--- src/rtl/i2c_rx_seq_ctrl.sv ---
// i2c_rx_seq_ctrl: sequences the 8-bit receive shifter of the I2C slave.
// It generates the bit tick, strobes the shifter 8 times per byte, runs the
// ACK/NACK slot, hands each byte to the consumer over valid/ready, and
// stretches SCL while the consumer still holds the previous byte.
module i2c_rx_seq_ctrl #(
    parameter int DIV   = 4,
    parameter int LEN_W = 8
) (
    input  logic             clk,
    input  logic             rst_n,
    input  logic             start,
    input  logic [LEN_W-1:0] len,
    input  logic             abort,
    output logic             shift_en,
    output logic             byte_strobe,
    output logic             ack_drive,
    output logic             scl_hold,
    output logic             rx_valid,
    input  logic             rx_ready,
    output logic             busy,
    output logic             done,
    output logic             aborted
);

    typedef enum logic [1:0] {S_IDLE, S_BIT, S_ACK, S_WAIT} state_t;

    // DIV is at most 255, so an 8-bit divider always suffices
    localparam logic [7:0] DIV_LAST = 8'(DIV - 1);

    state_t           state_q, state_d;
    logic [7:0]       div_cnt_q, div_cnt_d;
    logic [2:0]       bit_idx_q, bit_idx_d;
    logic [LEN_W-1:0] remaining_q, remaining_d;
    logic             rx_valid_q, rx_valid_d;
    logic             done_q, done_d;
    logic             aborted_q, aborted_d;

    logic tick;
    logic handshake;
    logic last_byte;

    assign tick      = (div_cnt_q == DIV_LAST);
    assign handshake = rx_valid_q && rx_ready;
    assign last_byte = (remaining_q == LEN_W'(1));

    // state and datapath registers
    always_ff @(posedge clk or negedge rst_n) begin
        if (!rst_n) begin
            state_q     <= S_IDLE;
            div_cnt_q   <= '0;
            bit_idx_q   <= '0;
            remaining_q <= '0;
            rx_valid_q  <= 1'b0;
            done_q      <= 1'b0;
            aborted_q   <= 1'b0;
        end else begin
            state_q     <= state_d;
            div_cnt_q   <= div_cnt_d;
            bit_idx_q   <= bit_idx_d;
            remaining_q <= remaining_d;
            rx_valid_q  <= rx_valid_d;
            done_q      <= done_d;
            aborted_q   <= aborted_d;
        end
    end

    // next-state, tick divider, byte counting and strobes
    always_comb begin
        state_d     = state_q;
        div_cnt_d   = div_cnt_q;
        bit_idx_d   = bit_idx_q;
        remaining_d = remaining_q;
        rx_valid_d  = rx_valid_q && !handshake;
        done_d      = 1'b0;
        aborted_d   = 1'b0;
        shift_en    = 1'b0;
        byte_strobe = 1'b0;
        scl_hold    = 1'b0;

        if (state_q != S_IDLE && abort) begin
            // abort wins over a coincident tick: no shift is issued
            state_d     = S_IDLE;
            div_cnt_d   = '0;
            bit_idx_d   = '0;
            remaining_d = '0;
            rx_valid_d  = 1'b0;
            aborted_d   = 1'b1;
            scl_hold    = (state_q == S_WAIT);
        end else begin
            case (state_q)
                S_IDLE: begin
                    div_cnt_d = '0;
                    bit_idx_d = '0;
                    if (start) begin
                        if (len != '0) begin
                            remaining_d = len;
                            state_d     = S_BIT;
                        end else begin
                            done_d = 1'b1;
                        end
                    end
                end
                S_BIT: begin
                    div_cnt_d = tick ? 8'd0 : div_cnt_q + 8'd1;
                    if (tick) begin
                        shift_en = 1'b1;
                        if (bit_idx_q == 3'd7) begin
                            byte_strobe = 1'b1;
                            rx_valid_d  = 1'b1;
                            bit_idx_d   = '0;
                            state_d     = S_ACK;
                        end else begin
                            bit_idx_d = bit_idx_q + 3'd1;
                        end
                    end
                end
                S_ACK: begin
                    div_cnt_d = tick ? 8'd0 : div_cnt_q + 8'd1;
                    if (tick) begin
                        if (!rx_valid_q || rx_ready) begin
                            remaining_d = remaining_q - LEN_W'(1);
                            if (last_byte) begin
                                state_d = S_IDLE;
                                done_d  = 1'b1;
                            end else begin
                                state_d = S_BIT;
                            end
                        end else begin
                            // consumer still owns the byte: stretch from this tick on
                            scl_hold = 1'b1;
                            state_d  = S_WAIT;
                        end
                    end
                end
                S_WAIT: begin
                    scl_hold = 1'b1;
                    if (handshake) begin
                        div_cnt_d   = '0;
                        remaining_d = remaining_q - LEN_W'(1);
                        if (last_byte) begin
                            state_d = S_IDLE;
                            done_d  = 1'b1;
                        end else begin
                            state_d = S_BIT;
                        end
                    end
                end
                default: state_d = S_IDLE;
            endcase
        end
    end

    // ACK on every byte but the last, held through any stretch
    assign ack_drive = (state_q == S_ACK || state_q == S_WAIT) && (remaining_q > LEN_W'(1));
    assign busy      = (state_q != S_IDLE);
    assign rx_valid  = rx_valid_q;
    assign done      = done_q;
    assign aborted   = aborted_q;

endmodule

--- config.mk ---
export PLATFORM = asap7
export DESIGN_NAME = i2c_rx_seq_ctrl
export DESIGN_NICKNAME = d
export VERILOG_FILES = /design/src/rtl/i2c_rx_seq_ctrl.sv
export SDC_FILE = /design/constraint.sdc
export NUM_CORES = 1
export LEC_CHECK = 0
export ABC_AREA = 1
export BUFFER_PORTS_ARGS = -buffer_cell BUFx4_ASAP7_75t_R
export CAP_MARGIN = 20
export CORE_AREA = 1 1 9.7 9.9
export CORNER = WC
export CTS_BUF_LIST = BUFx4_ASAP7_75t_R
export DETAILED_ROUTE_END_ITERATION = 8
export DIE_AREA = 0 0 10.7 10.9
export GPL_ROUTABILITY_DRIVEN = 0
export SLEW_MARGIN = 15
export SYNTH_ARGS = -nofsm -noshare
export SYNTH_HDL_FRONTEND = slang
export SYNTH_SLANG_ARGS = --single-unit
--- constraint.sdc ---
# times in ps, capacitances in fF
create_clock -name clk -period 629 [get_ports clk]
set_clock_uncertainty 20 [all_clocks]
set_input_delay 157.25 -clock clk [delete_from_list [all_inputs] [get_ports clk]]
set_output_delay 157.25 -clock clk [all_outputs]
set_load 5 [all_outputs]
==> results of run 1 <==
layer usage:
layer / routed length (um) / vias to the layer above / share of wire / GRT usage
M1: - / 743 / - / -
M2: 200 / 1011 / 0.42 / 0.125
M3: 232 / 43 / 0.49 / 0.105
M4: 19 / 15 / 0.040 / 0.00850
M5: 20 / 0 / 0.042 / 0.0226
M6: 0 / 0 / 0 / 0
M7: 0 / - / 0 / 0
kinds of logic after synthesis:
| group | after synthesis | share of synthesized area |
|---|---|---|
| other | 1 | 0.00159 |
| buffers and inverters | 39 | 0.0758 |
| AOI/OAI and AO/OA | 56 | 0.222 |
| DFF | 24 | 0.331 |
| xor gates and xnor gates | 6 | 0.0350 |
| and+or+nand+nor | 86 | 0.335 |
synthesized netlist by cell type:
cell type and instances:
XOR2x2_ASAP7_75t_R 6, OR3x1_ASAP7_75t_R 1, DFFASRHQNx1_ASAP7_75t_R 24, OA21x2_ASAP7_75t_R 6
NAND2x2_ASAP7_75t_R 2, OA211x2_ASAP7_75t_R 1, AOI211x1_ASAP7_75t_R 1, NOR3x1_ASAP7_75t_R 5
OAI21x1_ASAP7_75t_R 17, NOR2x2_ASAP7_75t_R 3, NOR2x1_ASAP7_75t_R 23, AND3x1_ASAP7_75t_R 6
BUFx2_ASAP7_75t_R 4, AND3x4_ASAP7_75t_R 2, AO22x1_ASAP7_75t_R 1, AOI21x1_ASAP7_75t_R 11
AND2x4_ASAP7_75t_R 1, OAI22x1_ASAP7_75t_R 2, NAND2x1_ASAP7_75t_R 22, AO32x1_ASAP7_75t_R 1
TIEHIx1_ASAP7_75t_R 1, OR2x2_ASAP7_75t_R 1, NAND3x1_ASAP7_75t_R 7, INVx1_ASAP7_75t_R 31
AND2x2_ASAP7_75t_R 11, BUFx12f_ASAP7_75t_R 1, NAND3x2_ASAP7_75t_R 1, AND4x1_ASAP7_75t_R 1
INVx2_ASAP7_75t_R 3, AO21x1_ASAP7_75t_R 16
metrics by stage:
step	util	power [uW]	setup slack, ps
finish	0.433	185	14.9
global route	0.433	194	0.0739
CTS	0.433	186	9.87
detailed placement	0.428	168	90.1
global placement	0.428	168	90.7
floorplan	-	154	132
area by class of cell:
cell class | instances | area share
Inverter | 34 | 0.0474
Tap cell | 64 | 0.0578
Tie cell | 24 | 0.0325
Multi-Input combinational cell | 148 | 0.504
Timing Repair Buffer | 21 | 0.0655
Sequential cell | 24 | 0.282
Clock buffer | 3 | 0.00948
Clock inverter | 1 | 0.00181
power groups by stage:
stage                     combinational (uW)  clock, uW  sequential (uW)
after global routing                     121       19.7             53.3
after floorplan                          103          0             50.6
after detailed placement                 114          0             53.4
after global placement                   114          0             53.2
final                                    114       18.5             52.4
after CTS                                115       19.1             52.5
worst max path at each step:
stage / cells past startpoint / start / end / slack, ps
after floorplan: 5 / remaining_q[1] / ack_drive / 132
after global placement: 6 / rx_ready / scl_hold / 91
after detailed placement: 6 / rx_ready / scl_hold / 90
after CTS: 3 / state_q[1] / ack_drive / 10
after global routing: 3 / state_q[1] / ack_drive / 0.07
final: 3 / state_q[1] / ack_drive / 15
sequential cells by signal, indices dropped and copies added (netlist names):
signal       flops
div_cnt_q        8
state_q          2
bit_idx_q        3
rx_valid         1
remaining_q      8
done             1
aborted          1
critical path, stage by stage (launching register included):
cell and delay, ps:
DFFASRHQNx1_ASAP7_75t_R 142, INVx1_ASAP7_75t_R 81, OA211x2_ASAP7_75t_R 85, BUFx4_ASAP7_75t_R 50
==> results list, run 1 <==
- Detailed Route Iter0 Violations: 28
- The core region is 74.6 um2.
- Clock network power share: 0.100
* Worst reg2reg path startpoint: state_q[1]
* Final Slew Violations: 0
* Final clock period utilization by the worst path: 0.976
- The share of total power dissipated in sequential elements is 0.284.
* Synthesized netlist cell count: 212
* Detailed-route via count: 1812
- Using the TritonRoute via totals, the vias-per-cell ratio works out to 5.68.
- CP startpoint kind: flop
- Nature of the critical path endpoint: primary output
* Number of optimization iterations in the first detailed-route pass: 2
- The smallest clock period supported by the final layout is computed as 614 ps.
- Post-placement cell count: 315
* Static Leak: 0.322 uW
- Worst reg-to-reg setup slack: 160 ps
- Highest-count cells in the layout ignoring fill and taps: 31 x INVx1_ASAP7_75t_R, 24 x DFFASRHQNx1_ASAP7_75t_R, 24 x TIEHIx1_ASAP7_75t_R, 23 x NOR2x1_ASAP7_75t_R, 23 x BUFx4_ASAP7_75t_R
- The floorplan has 32 rows.
- Maximum number of pins on one net before global-route repair: 25
- In this run, post-CTS repair resized a total of 0 instances.
- Register area share after synthesis: 0.331
- Of the total power, combinational logic draws 0.616.
- The number of antenna diodes in the final layout is 0.
- Setup total negative slack on the finished layout was measured at 0 ps.
- In the final layout, the multi-input gates occupy 16.3 um2.
- Timing would allow up to 1.63 GHz.
- Setup repair after global routing left no endpoint under its margin.
* Cell area after layout: 32.3 um2
* Detailed placement HPWL: 377 um
- Share of Yosys cell area claimed by the top area cell type: 0.331
- Final-report hold violation count: 0
* Power density over the cells: 5720 mW/mm2
* Worst Path Arrival: 437 ps
- After detailed routing, the average wire length per cell comes to 1.48 um.
- The synthesized netlist occupies a cell area of 27.5 um2.
- Top cells by area, synth: DFFASRHQNx1_ASAP7_75t_R 33%, NOR2x1_ASAP7_75t_R 7.3%, OAI21x1_ASAP7_75t_R 7.2%
- All-layer global routing usage: 0.0536
* Path type of the worst setup path: flop to primary output
- From synthesis to final layout, the design area changed by 17.4%.
- The first global-routing pass estimated 809 um of wire.
- Worst-case hold slack: 65.9 ps
* Detailed-route wire length: 472 um
- Final setup violating endpoints: 0
- Register area: 9.10 um2
* Maximum net fanout on the critical path: 8
- Measured against its own limit, the worst slew margin works out to 0.538.
* DRC violation count after routing: 0
- After clock tree synthesis, the clock-pin slew on the worst setup and hold paths is 41 ps.
* Required time of the worst setup path: 452 ps
* DIE HEIGHT: 10.9 um
- The via count of the first global-routing pass came to 1761.
* Share of post-route cells with drive strength above 1: 0.243
* Root Buffer: BUFx4_ASAP7_75t_R
* NumNets Final: 269
* Clock tree from TritonCTS: done
- Buffers from clock root to sink, at most: 2
* H-tree Lvls: 1
* Cell taking the most area after synthesis: DFFASRHQNx1_ASAP7_75t_R
- From left edge to right edge, the die measures 10.7 um.
- Once placement finished, the instance area stood at 31.9 um2.
- In this run the tool buffered the top-level ports with 20 buffer cells.
- Num CTS Buffers: 3
- FILL cells: 410
- YS warnings: 1
* Outcome: completed
* RR Endpoint: remaining_q[6]
* Post-CTS Setup Bufs: 0
* Final antenna-violating net count: 0
- Global route overflow: 0
* HP Class: input port to asynchronous set/reset pin
- VDD IR max: 0.00140 V
* Hold Buf Count CTS: 0
- Total of flip-flops plus latches after synthesis: 24
- # Max-Cap Violations: 0
* Initial core utilization: 0.368
- For this design, the sink count on the clock tree is 24.
- At the pin with the least slew margin, the transition time is 148 ps.
- Switching share of power: 0.493
- Pint: 93.3 uW
* Number of non-filler instances in the completed layout: 319
* Worst skew pair latency: 78 ps
- Leaving out fill and tap cells, the most frequent cell in the layout is INVx1_ASAP7_75t_R.
- A synthesized cell averages 0.130 um2.
- Count of different cell masters after synthesis: 30
* I/O pin count: 21
- The number of cells on the worst reg-to-reg path is 6.
* Switching component of the power: 91.1 uW
- Die Outline Area: 117 um2
Power figures use the tool's default switching activity.
==> inputs of run 2 (changes only) <==
Settings changed: BUFFER_PORTS_ARGS -buffer_cell BUFx4_ASAP7_75t_R to not set, DONT_BUFFER_PORTS set to 1.
==> run 2 against run 1 <==
  * Sequential share of layout area increased by 1.9 points
  * Non-clock buffer count fell by 20
  * First-iteration DRC count increased by 75%
  * Setup slack better by 21 ps
  * Routed wire length is 2.5% lower
  * Flip-flop and latch count unchanged
  * Global-route usage fell by 0.18 points
  * Combinational power fell by 6%
  * Clock power hardly changed
  * Critical path depth grew 1
==> results list, run 2 (same netlist as run 1, synthesis figures left out) <==
* Outcome: completed (unchanged)
* CP startpoint kind: flop (unchanged)
- The top cell family by delay on the critical path was simple AND/OR/NAND/NOR gates (was flip-flops).
- Crit-path max cell delay: 123 ps (was 142 ps)
* FILL cells: 395 (was 410)
- The maximum number of pins on one net before global-route repair is 25 (unchanged).
- # Max-Cap Violations: 0 (unchanged)
- The total number of vias came to 1754 (was 1812).
- The maximum clock frequency is 1.69 GHz (was 1.63 GHz).
* RR Endpoint: remaining_q[0] (was remaining_q[6])
- Largest regs: div_cnt_q (8), remaining_q (8), bit_idx_q (3) (unchanged).
- Root Buffer: BUFx4_ASAP7_75t_R (unchanged)
- The iteration-0 DRC count of the detailed router was 49 (was 28).
- I/O pin count: 21 (unchanged)
* Share of post-route cells with drive strength above 1: 0.179 (was 0.243)
- The count of TritonRoute iterations in the first routing pass is 3 (was 2).
- Worst Path Arrival: 415 ps (was 437 ps)
- The count of buffer and inverter cells on the critical path came to 0 (was 2).
- The leftover overflow at the end of global routing is 0 (unchanged).
- Static Leak: 0.276 uW (was 0.322 uW)
* Number of sinks handled by clock tree synthesis: 24 (unchanged)
* Register area: 9.10 um2 (unchanged)
* Final-report hold violation count: 0 (unchanged)
- H-tree Lvls: 1 (unchanged)
- Post-CTS Setup Bufs: 0 (unchanged)
- The clock buffer count from CTS is 3 (unchanged).
- The number of buffers inserted for hold repair after clock tree synthesis came to 0 (unchanged).
- The die width is 10.7 um (unchanged).
- Cell depth of the worst setup path: 4 (was 3)
- Total of buffers placed on input and output ports: 0 (was 20)
- Ordered list of cells on the worst path: NOR2x1 -> NAND3x1 -> NOR2x2 -> AO32x1 (was INVx1 -> OA211x2 -> BUFx4)
* Logic depth of the worst register-to-register path: 8 (was 6)
- The wire length reported by the detailed router is 460 um (was 472 um).
- Path type of the worst setup path: flop to primary output (unchanged)
* Average routed wire per standard cell: 1.54 um (was 1.48 um)
- The period utilization came to 0.942 (was 0.976).
- Diodes inserted: 0 (unchanged)
* Worst reg-to-reg setup slack: 160 ps (about the same)
- Highest-count cells in the layout ignoring fill and taps: 31 x INVx1_ASAP7_75t_R, 24 x DFFASRHQNx1_ASAP7_75t_R, 24 x TIEHIx1_ASAP7_75t_R, 23 x NOR2x1_ASAP7_75t_R, 22 x NAND2x1_ASAP7_75t_R (was 31 x INVx1_ASAP7_75t_R, 24 x DFFASRHQNx1_ASAP7_75t_R, 24 x TIEHIx1_ASAP7_75t_R, 23 x NOR2x1_ASAP7_75t_R, 23 x BUFx4_ASAP7_75t_R)
- Final antenna-violating net count: 0 (unchanged)
* Required time of the worst setup path: 452 ps (about the same)
- The global-route wire length before repair is 778 um (was 809 um).
- The worst setup path startpoint is div_cnt_q[0] (was state_q[1]).
- The count of endpoints failing setup in the final report came to 0 (unchanged).
- Worst reg2reg path startpoint: state_q[0] (was state_q[1])
- Worst skew pair latency: 79 ps (was 78 ps)
- The height of the chip came to 10.9 um (unchanged).
- The power per cell area is 5880 mW/mm2 (was 5720 mW/mm2).
- The placeable core area came to 74.6 um2 (unchanged).
* Buffers from clock root to sink, at most: 2 (unchanged)
- DRC violation count after routing: 0 (unchanged)
* Clock tree from TritonCTS: done (unchanged)
- The die area was 117 um2 (unchanged).
- All-layer global routing usage: 0.0518 (was 0.0536)
- The cell with the largest stage delay on the worst path is DFFASRHQNx1_ASAP7_75t_R (unchanged).
* Overall power after layout: 178 uW (was 185 uW)
- Row Count: 32 (unchanged)
* Shortest period the worst path allows: 593 ps (was 614 ps)
- The count of final max-slew check failures came to 0 (unchanged).
- Vias in the first global route: 1681 (was 1761)
- VDD IR max: 0.00123 V (was 0.00140 V)
* NumNets Final: 249 (was 269)
* CTS-repair resized insts: 0 (unchanged)
- The clock-pin slew of the registers on the worst-case setup and hold paths was 43 ps (was 41 ps).
- The final setup TNS is 0 ps (unchanged).
- Remaining max-slew budget at the tightest pin: 0.512 (was 0.538)
- DR vias/cell: 5.87 (was 5.68)
- Capturing element of the worst setup path: scl_hold (was ack_drive)
- The transition at the pin with the smallest max-transition slack came to 156 ps (was 148 ps).
- The half-perimeter wire length after placement is 367 um (was 377 um).
- The effective utilization at floorplan was 0.368 (unchanged).
- The layout overhead on the synthesized area was 10.1% (was 17.4%).
- Nature of the critical path endpoint: primary output (unchanged)
- Area occupied by multi-input gates: 16.3 um2 (unchanged)
* Most common library cell in the layout ignoring fill and taps: INVx1_ASAP7_75t_R (unchanged)
- Unrepaired setup endpoints after global routing: false (unchanged).
- HP Class: input port to asynchronous set/reset pin (unchanged)
- Maximum net fanout on the critical path: 5 (was 8)
run 2: metal layers:
metal  GRT usage  wire length (um)
M4        0.0124                29
M6             0                 0
M5        0.0248                26
M3        0.0962               215
M7             0                 0
M2         0.121               188
run 2: cell type report:
class,instances,share of cell area
Tie cell,24,0.0347
Tap cell,64,0.0617
Clock buffer,3,0.0101
Timing Repair Buffer,1,0.00241
Clock inverter,1,0.00241
Inverter,34,0.0506
Sequential cell,24,0.301
Multi-Input combinational cell,148,0.538
run 2: per-stage QoR:
step	hold WS (ps)	utilization	instances	setup WS, ps	area, um2
after global placement	84.5	0.400	295	137	29.9
final	16.8	0.405	299	36.4	30.3
after global routing	14.3	0.405	299	21.6	30.3
after detailed placement	85.9	0.400	295	131	29.9
after CTS	15.3	0.405	299	34.6	30.3
after floorplan	80.1	-	235	132	28.5
run 2: power breakdown:
group          internal (uW)  leakage, uW  total (uW)  switching [uW]
sequential              39.3       0.0481        52.4            13.1
combinational           41.9        0.222         107            64.6
clock                   7.32      0.00601        18.8            11.5
total                   88.5        0.276         178            89.2
run 2: how the worst min path moves through the flow:
stage                              end         start  slack (ps)
after global placement    div_cnt_q[6]  div_cnt_q[6]          84
after CTS                 div_cnt_q[4]         rst_n          15
after floorplan           div_cnt_q[1]  div_cnt_q[1]          80
final                     div_cnt_q[4]         rst_n          17
after global routing      div_cnt_q[4]         rst_n          14
after detailed placement  div_cnt_q[1]  div_cnt_q[1]          86
==> inputs of run 3 (changes only) <==
Settings changed: GPL_TIMING_DRIVEN set to 0.
Clock period 629 ps to 719 ps, I/O delays scaled along.
==> run 3 against run 2 <==
  * Combinational power is 8% lower
  * Critical endpoint unchanged
  * Clock power is 14% lower
  * Routed wire length increased by 1.3%
  * Largest cell class unchanged
  * Cell count up 1.3%
  * Largest power group unchanged
  * Hold slack gained 23 ps
  * Total power down 11%
  * Setup slack better by 41 ps
  * Global-route usage grew 0.089 points
==> results list, run 3 (same netlist as run 1, synthesis figures left out) <==
- The final routed DRC violation total came to 0 (unchanged).
- Largest regs: div_cnt_q (8), remaining_q (8), bit_idx_q (3) (unchanged).
- The count of antenna-violating nets left after detailed routing was 0 (unchanged).
- The fraction of power consumed by combinational cells came to 0.617 (was 0.600).
- Detailed Route Iter0 Violations: 46 (was 49)
- Worst skew pair latency: 78 ps (was 79 ps)
- The clock tree buffer depth came to 2 (unchanged).
- The data arrival at the endpoint of the critical path came to 442 ps (was 415 ps).
* Worst reg-to-reg setup slack: 258 ps (was 160 ps)
* # Max-Cap Violations: 0 (unchanged)
* Row Count: 32 (unchanged)
* VDD IR max: 0.00123 V (about the same)
* Launch point of the critical path: div_cnt_q[0] (unchanged)
* Worst reg2reg path startpoint: state_q[0] (unchanged)
* Actual transition at the worst max-transition pin: 154 ps (was 156 ps)
* Critical Path Slowest Stage Cell: DFFASRHQNx1_ASAP7_75t_R (unchanged)
* Clock tree from TritonCTS: done (unchanged)
* M3 wire length: 223 um (was 215 um)
- Final-report hold violation count: 0 (unchanged)
* Clock network power share: 0.102 (was 0.106)
- DIE HEIGHT: 10.9 um (unchanged)
- The count of buffers inserted at the top-level ports is 0 (unchanged).
- Detailed-route via count: 1797 (was 1754)
- Ordered list of cells on the worst path: NOR2x1 -> NAND3x1 -> NOR2x2 -> AO32x1 -> BUFx2 (was NOR2x1 -> NAND3x1 -> NOR2x2 -> AO32x1).
- The cell at the root of the clock tree is BUFx4_ASAP7_75t_R (unchanged).
* M2 wire length: 181 um (was 188 um)
- The buffer count from post-CTS setup fixing is 0 (unchanged).
- The required time of the critical path was 519 ps (was 452 ps).
- The count of TritonRoute iterations in the first routing pass came to 4 (was 3).
- The worst slew margin relative to its limit came to 0.517 (was 0.512).
- Number of sinks handled by clock tree synthesis: 24 (unchanged)
- Maximum number of pins on one net before global-route repair: 25 (unchanged)
- Final clock period utilization by the worst path: 0.892
- The global-route usage over all layers was 0.0527 (was 0.0518).
- Outcome: completed (unchanged)
- The power per cell area is 5180 mW/mm2 (was 5880 mW/mm2).
- The placeable core area is 74.6 um2 (unchanged).
- The global-route wire length before repair came to 795 um (was 778 um).
- CTS-repair resized insts: 0 (unchanged)
- Capturing element of the worst setup path: scl_hold (unchanged)
- The routed design could run at a clock period as short as 641 ps.
- The count of endpoints failing setup in the final report is 0 (unchanged).
* Share of post-route cells with drive strength above 1: 0.192 (was 0.179)
* Die Outline Area: 117 um2 (unchanged)
- The internal portion of total power came to 80.3 uW (was 88.5 uW).
- H-tree Lvls: 1 (unchanged)
* Logic depth of the worst register-to-register path: 8 (unchanged)
- Vias in the first global route: 1705 (was 1681)
* Final-layout setup total negative slack: 0 ps (unchanged)
- Switching component of the power: 78.7 uW (was 89.2 uW)
- The wire length per cell after detailed routing was 1.54 um (about the same).
- The count of final max-slew check failures is 0 (unchanged).
- Highest-count cells in the layout ignoring fill and taps: 31 x INVx1_ASAP7_75t_R, 24 x DFFASRHQNx1_ASAP7_75t_R, 24 x TIEHIx1_ASAP7_75t_R, 23 x NOR2x1_ASAP7_75t_R, 22 x NAND2x1_ASAP7_75t_R (unchanged).
- The effective utilization at floorplan came to 0.368 (unchanged).
- Static Leak: 0.287 uW (was 0.276 uW)
- The clock buffer count from CTS is 3 (unchanged).
- I/O pin count: 21 (unchanged)
* Clock transition at the registers of the reported paths: 41 ps (was 43 ps)
* Sequential cell fraction of total power: 0.282 (was 0.294)
- RR Endpoint: remaining_q[0] (unchanged)
* Switching share of power: 0.494 (was 0.501)
- The net total in the final layout was 253 (was 249).
- Most common library cell in the layout ignoring fill and taps: INVx1_ASAP7_75t_R (unchanged)
- Path type of the worst setup path: flop to primary output (unchanged)
- The half-perimeter wire length after placement was 374 um (was 367 um).
- Derived from the worst setup path, the maximum achievable clock frequency is 1.56 GHz.
- HP Class: input port to asynchronous set/reset pin (unchanged)
- DR vias/cell: 5.93 (was 5.87)
- The number of diodes added for antenna fixing came to 0 (unchanged).
- Nature of the critical path endpoint: primary output (unchanged)
* Synth-to-layout area growth: 11.8% (was 10.1%)
- The share of the core filled with cells came to 0.412 (was 0.405).
* CP startpoint kind: flop (unchanged)
- Crit-path max cell delay: 125 ps (was 123 ps)
* Detailed-route wire length: 466 um (was 460 um)
* Hold Buf Count CTS: 0 (unchanged)
- Detailed-routed wire length on M4: 33 um (was 29 um)
* Global route overflow: 0 (unchanged)
* Maximum net fanout on the critical path: 5 (unchanged)
- The die width was 10.7 um (unchanged).
- Unrepaired setup endpoints after global routing: false (unchanged)
## run 3: cell count changes in the layout (fill, tap and decap cells not counted), sizes merged
cell / change
BUF: +4
## run 3: final cells by class
class                           instances  area (um2)
Sequential cell                        24        9.10
Inverter                               34        1.53
Multi-Input combinational cell        148        16.3
Clock buffer                            3       0.306
Tap cell                               64        1.87
Tie cell                               24        1.05
Fill cell                             399        43.9
Buffer                                  5       0.554
Clock inverter                          1      0.0583
## run 3: worst min path at each step
stage,end,cells past startpoint
global route,div_cnt_q[0],0
finish,div_cnt_q[0],0
floorplan,div_cnt_q[1],1
detailed placement,div_cnt_q[1],1
global placement,div_cnt_q[1],1
CTS,div_cnt_q[0],0
## run 3: metrics by stage
step	setup slack (ps)	power, uW	std cells	hold slack (ps)	area, um2
2_1_floorplan	183	135	235	80.1	28.5
3_3_place_gp	172	144	299	85.7	30.4
3_5_place_dp	169	144	299	85.4	30.4
4_1_cts	72.9	161	303	39.9	30.7
5_1_grt	57.8	167	303	38.0	30.7
6_report	77.6	159	303	40.1	30.7
## run 3: metal layers
metal / share of wire / GRT usage / up-vias
M1: - / - / 711
M2: 0.39 / 0.121 / 994
M3: 0.48 / 0.101 / 72
M4: 0.071 / 0.0120 / 20
M5: 0.058 / 0.0237 / 0
M6: 0 / 0 / 0
M7: 0 / 0 / -
## run 3: power by group through the flow
stage               clock network [uW]  logic (uW)  registers [uW]
floorplan                            0        90.5            44.3
global placement                     0        98.3            45.7
detailed placement                   0        98.7            45.8
CTS                               16.6        99.0            45.0
global route                      17.2         104            45.6
finish                            16.2        98.2            44.9
## run 3: worst max-delay path, delay by kind of cell, from the launching register on
kind / cells / cell delay [ps]
AND/OR/NAND/NOR: 3 / 141
flip-flops: 1 / 125
AO/OA/AOI/OAI: 1 / 52
buffers and inverters: 1 / 44
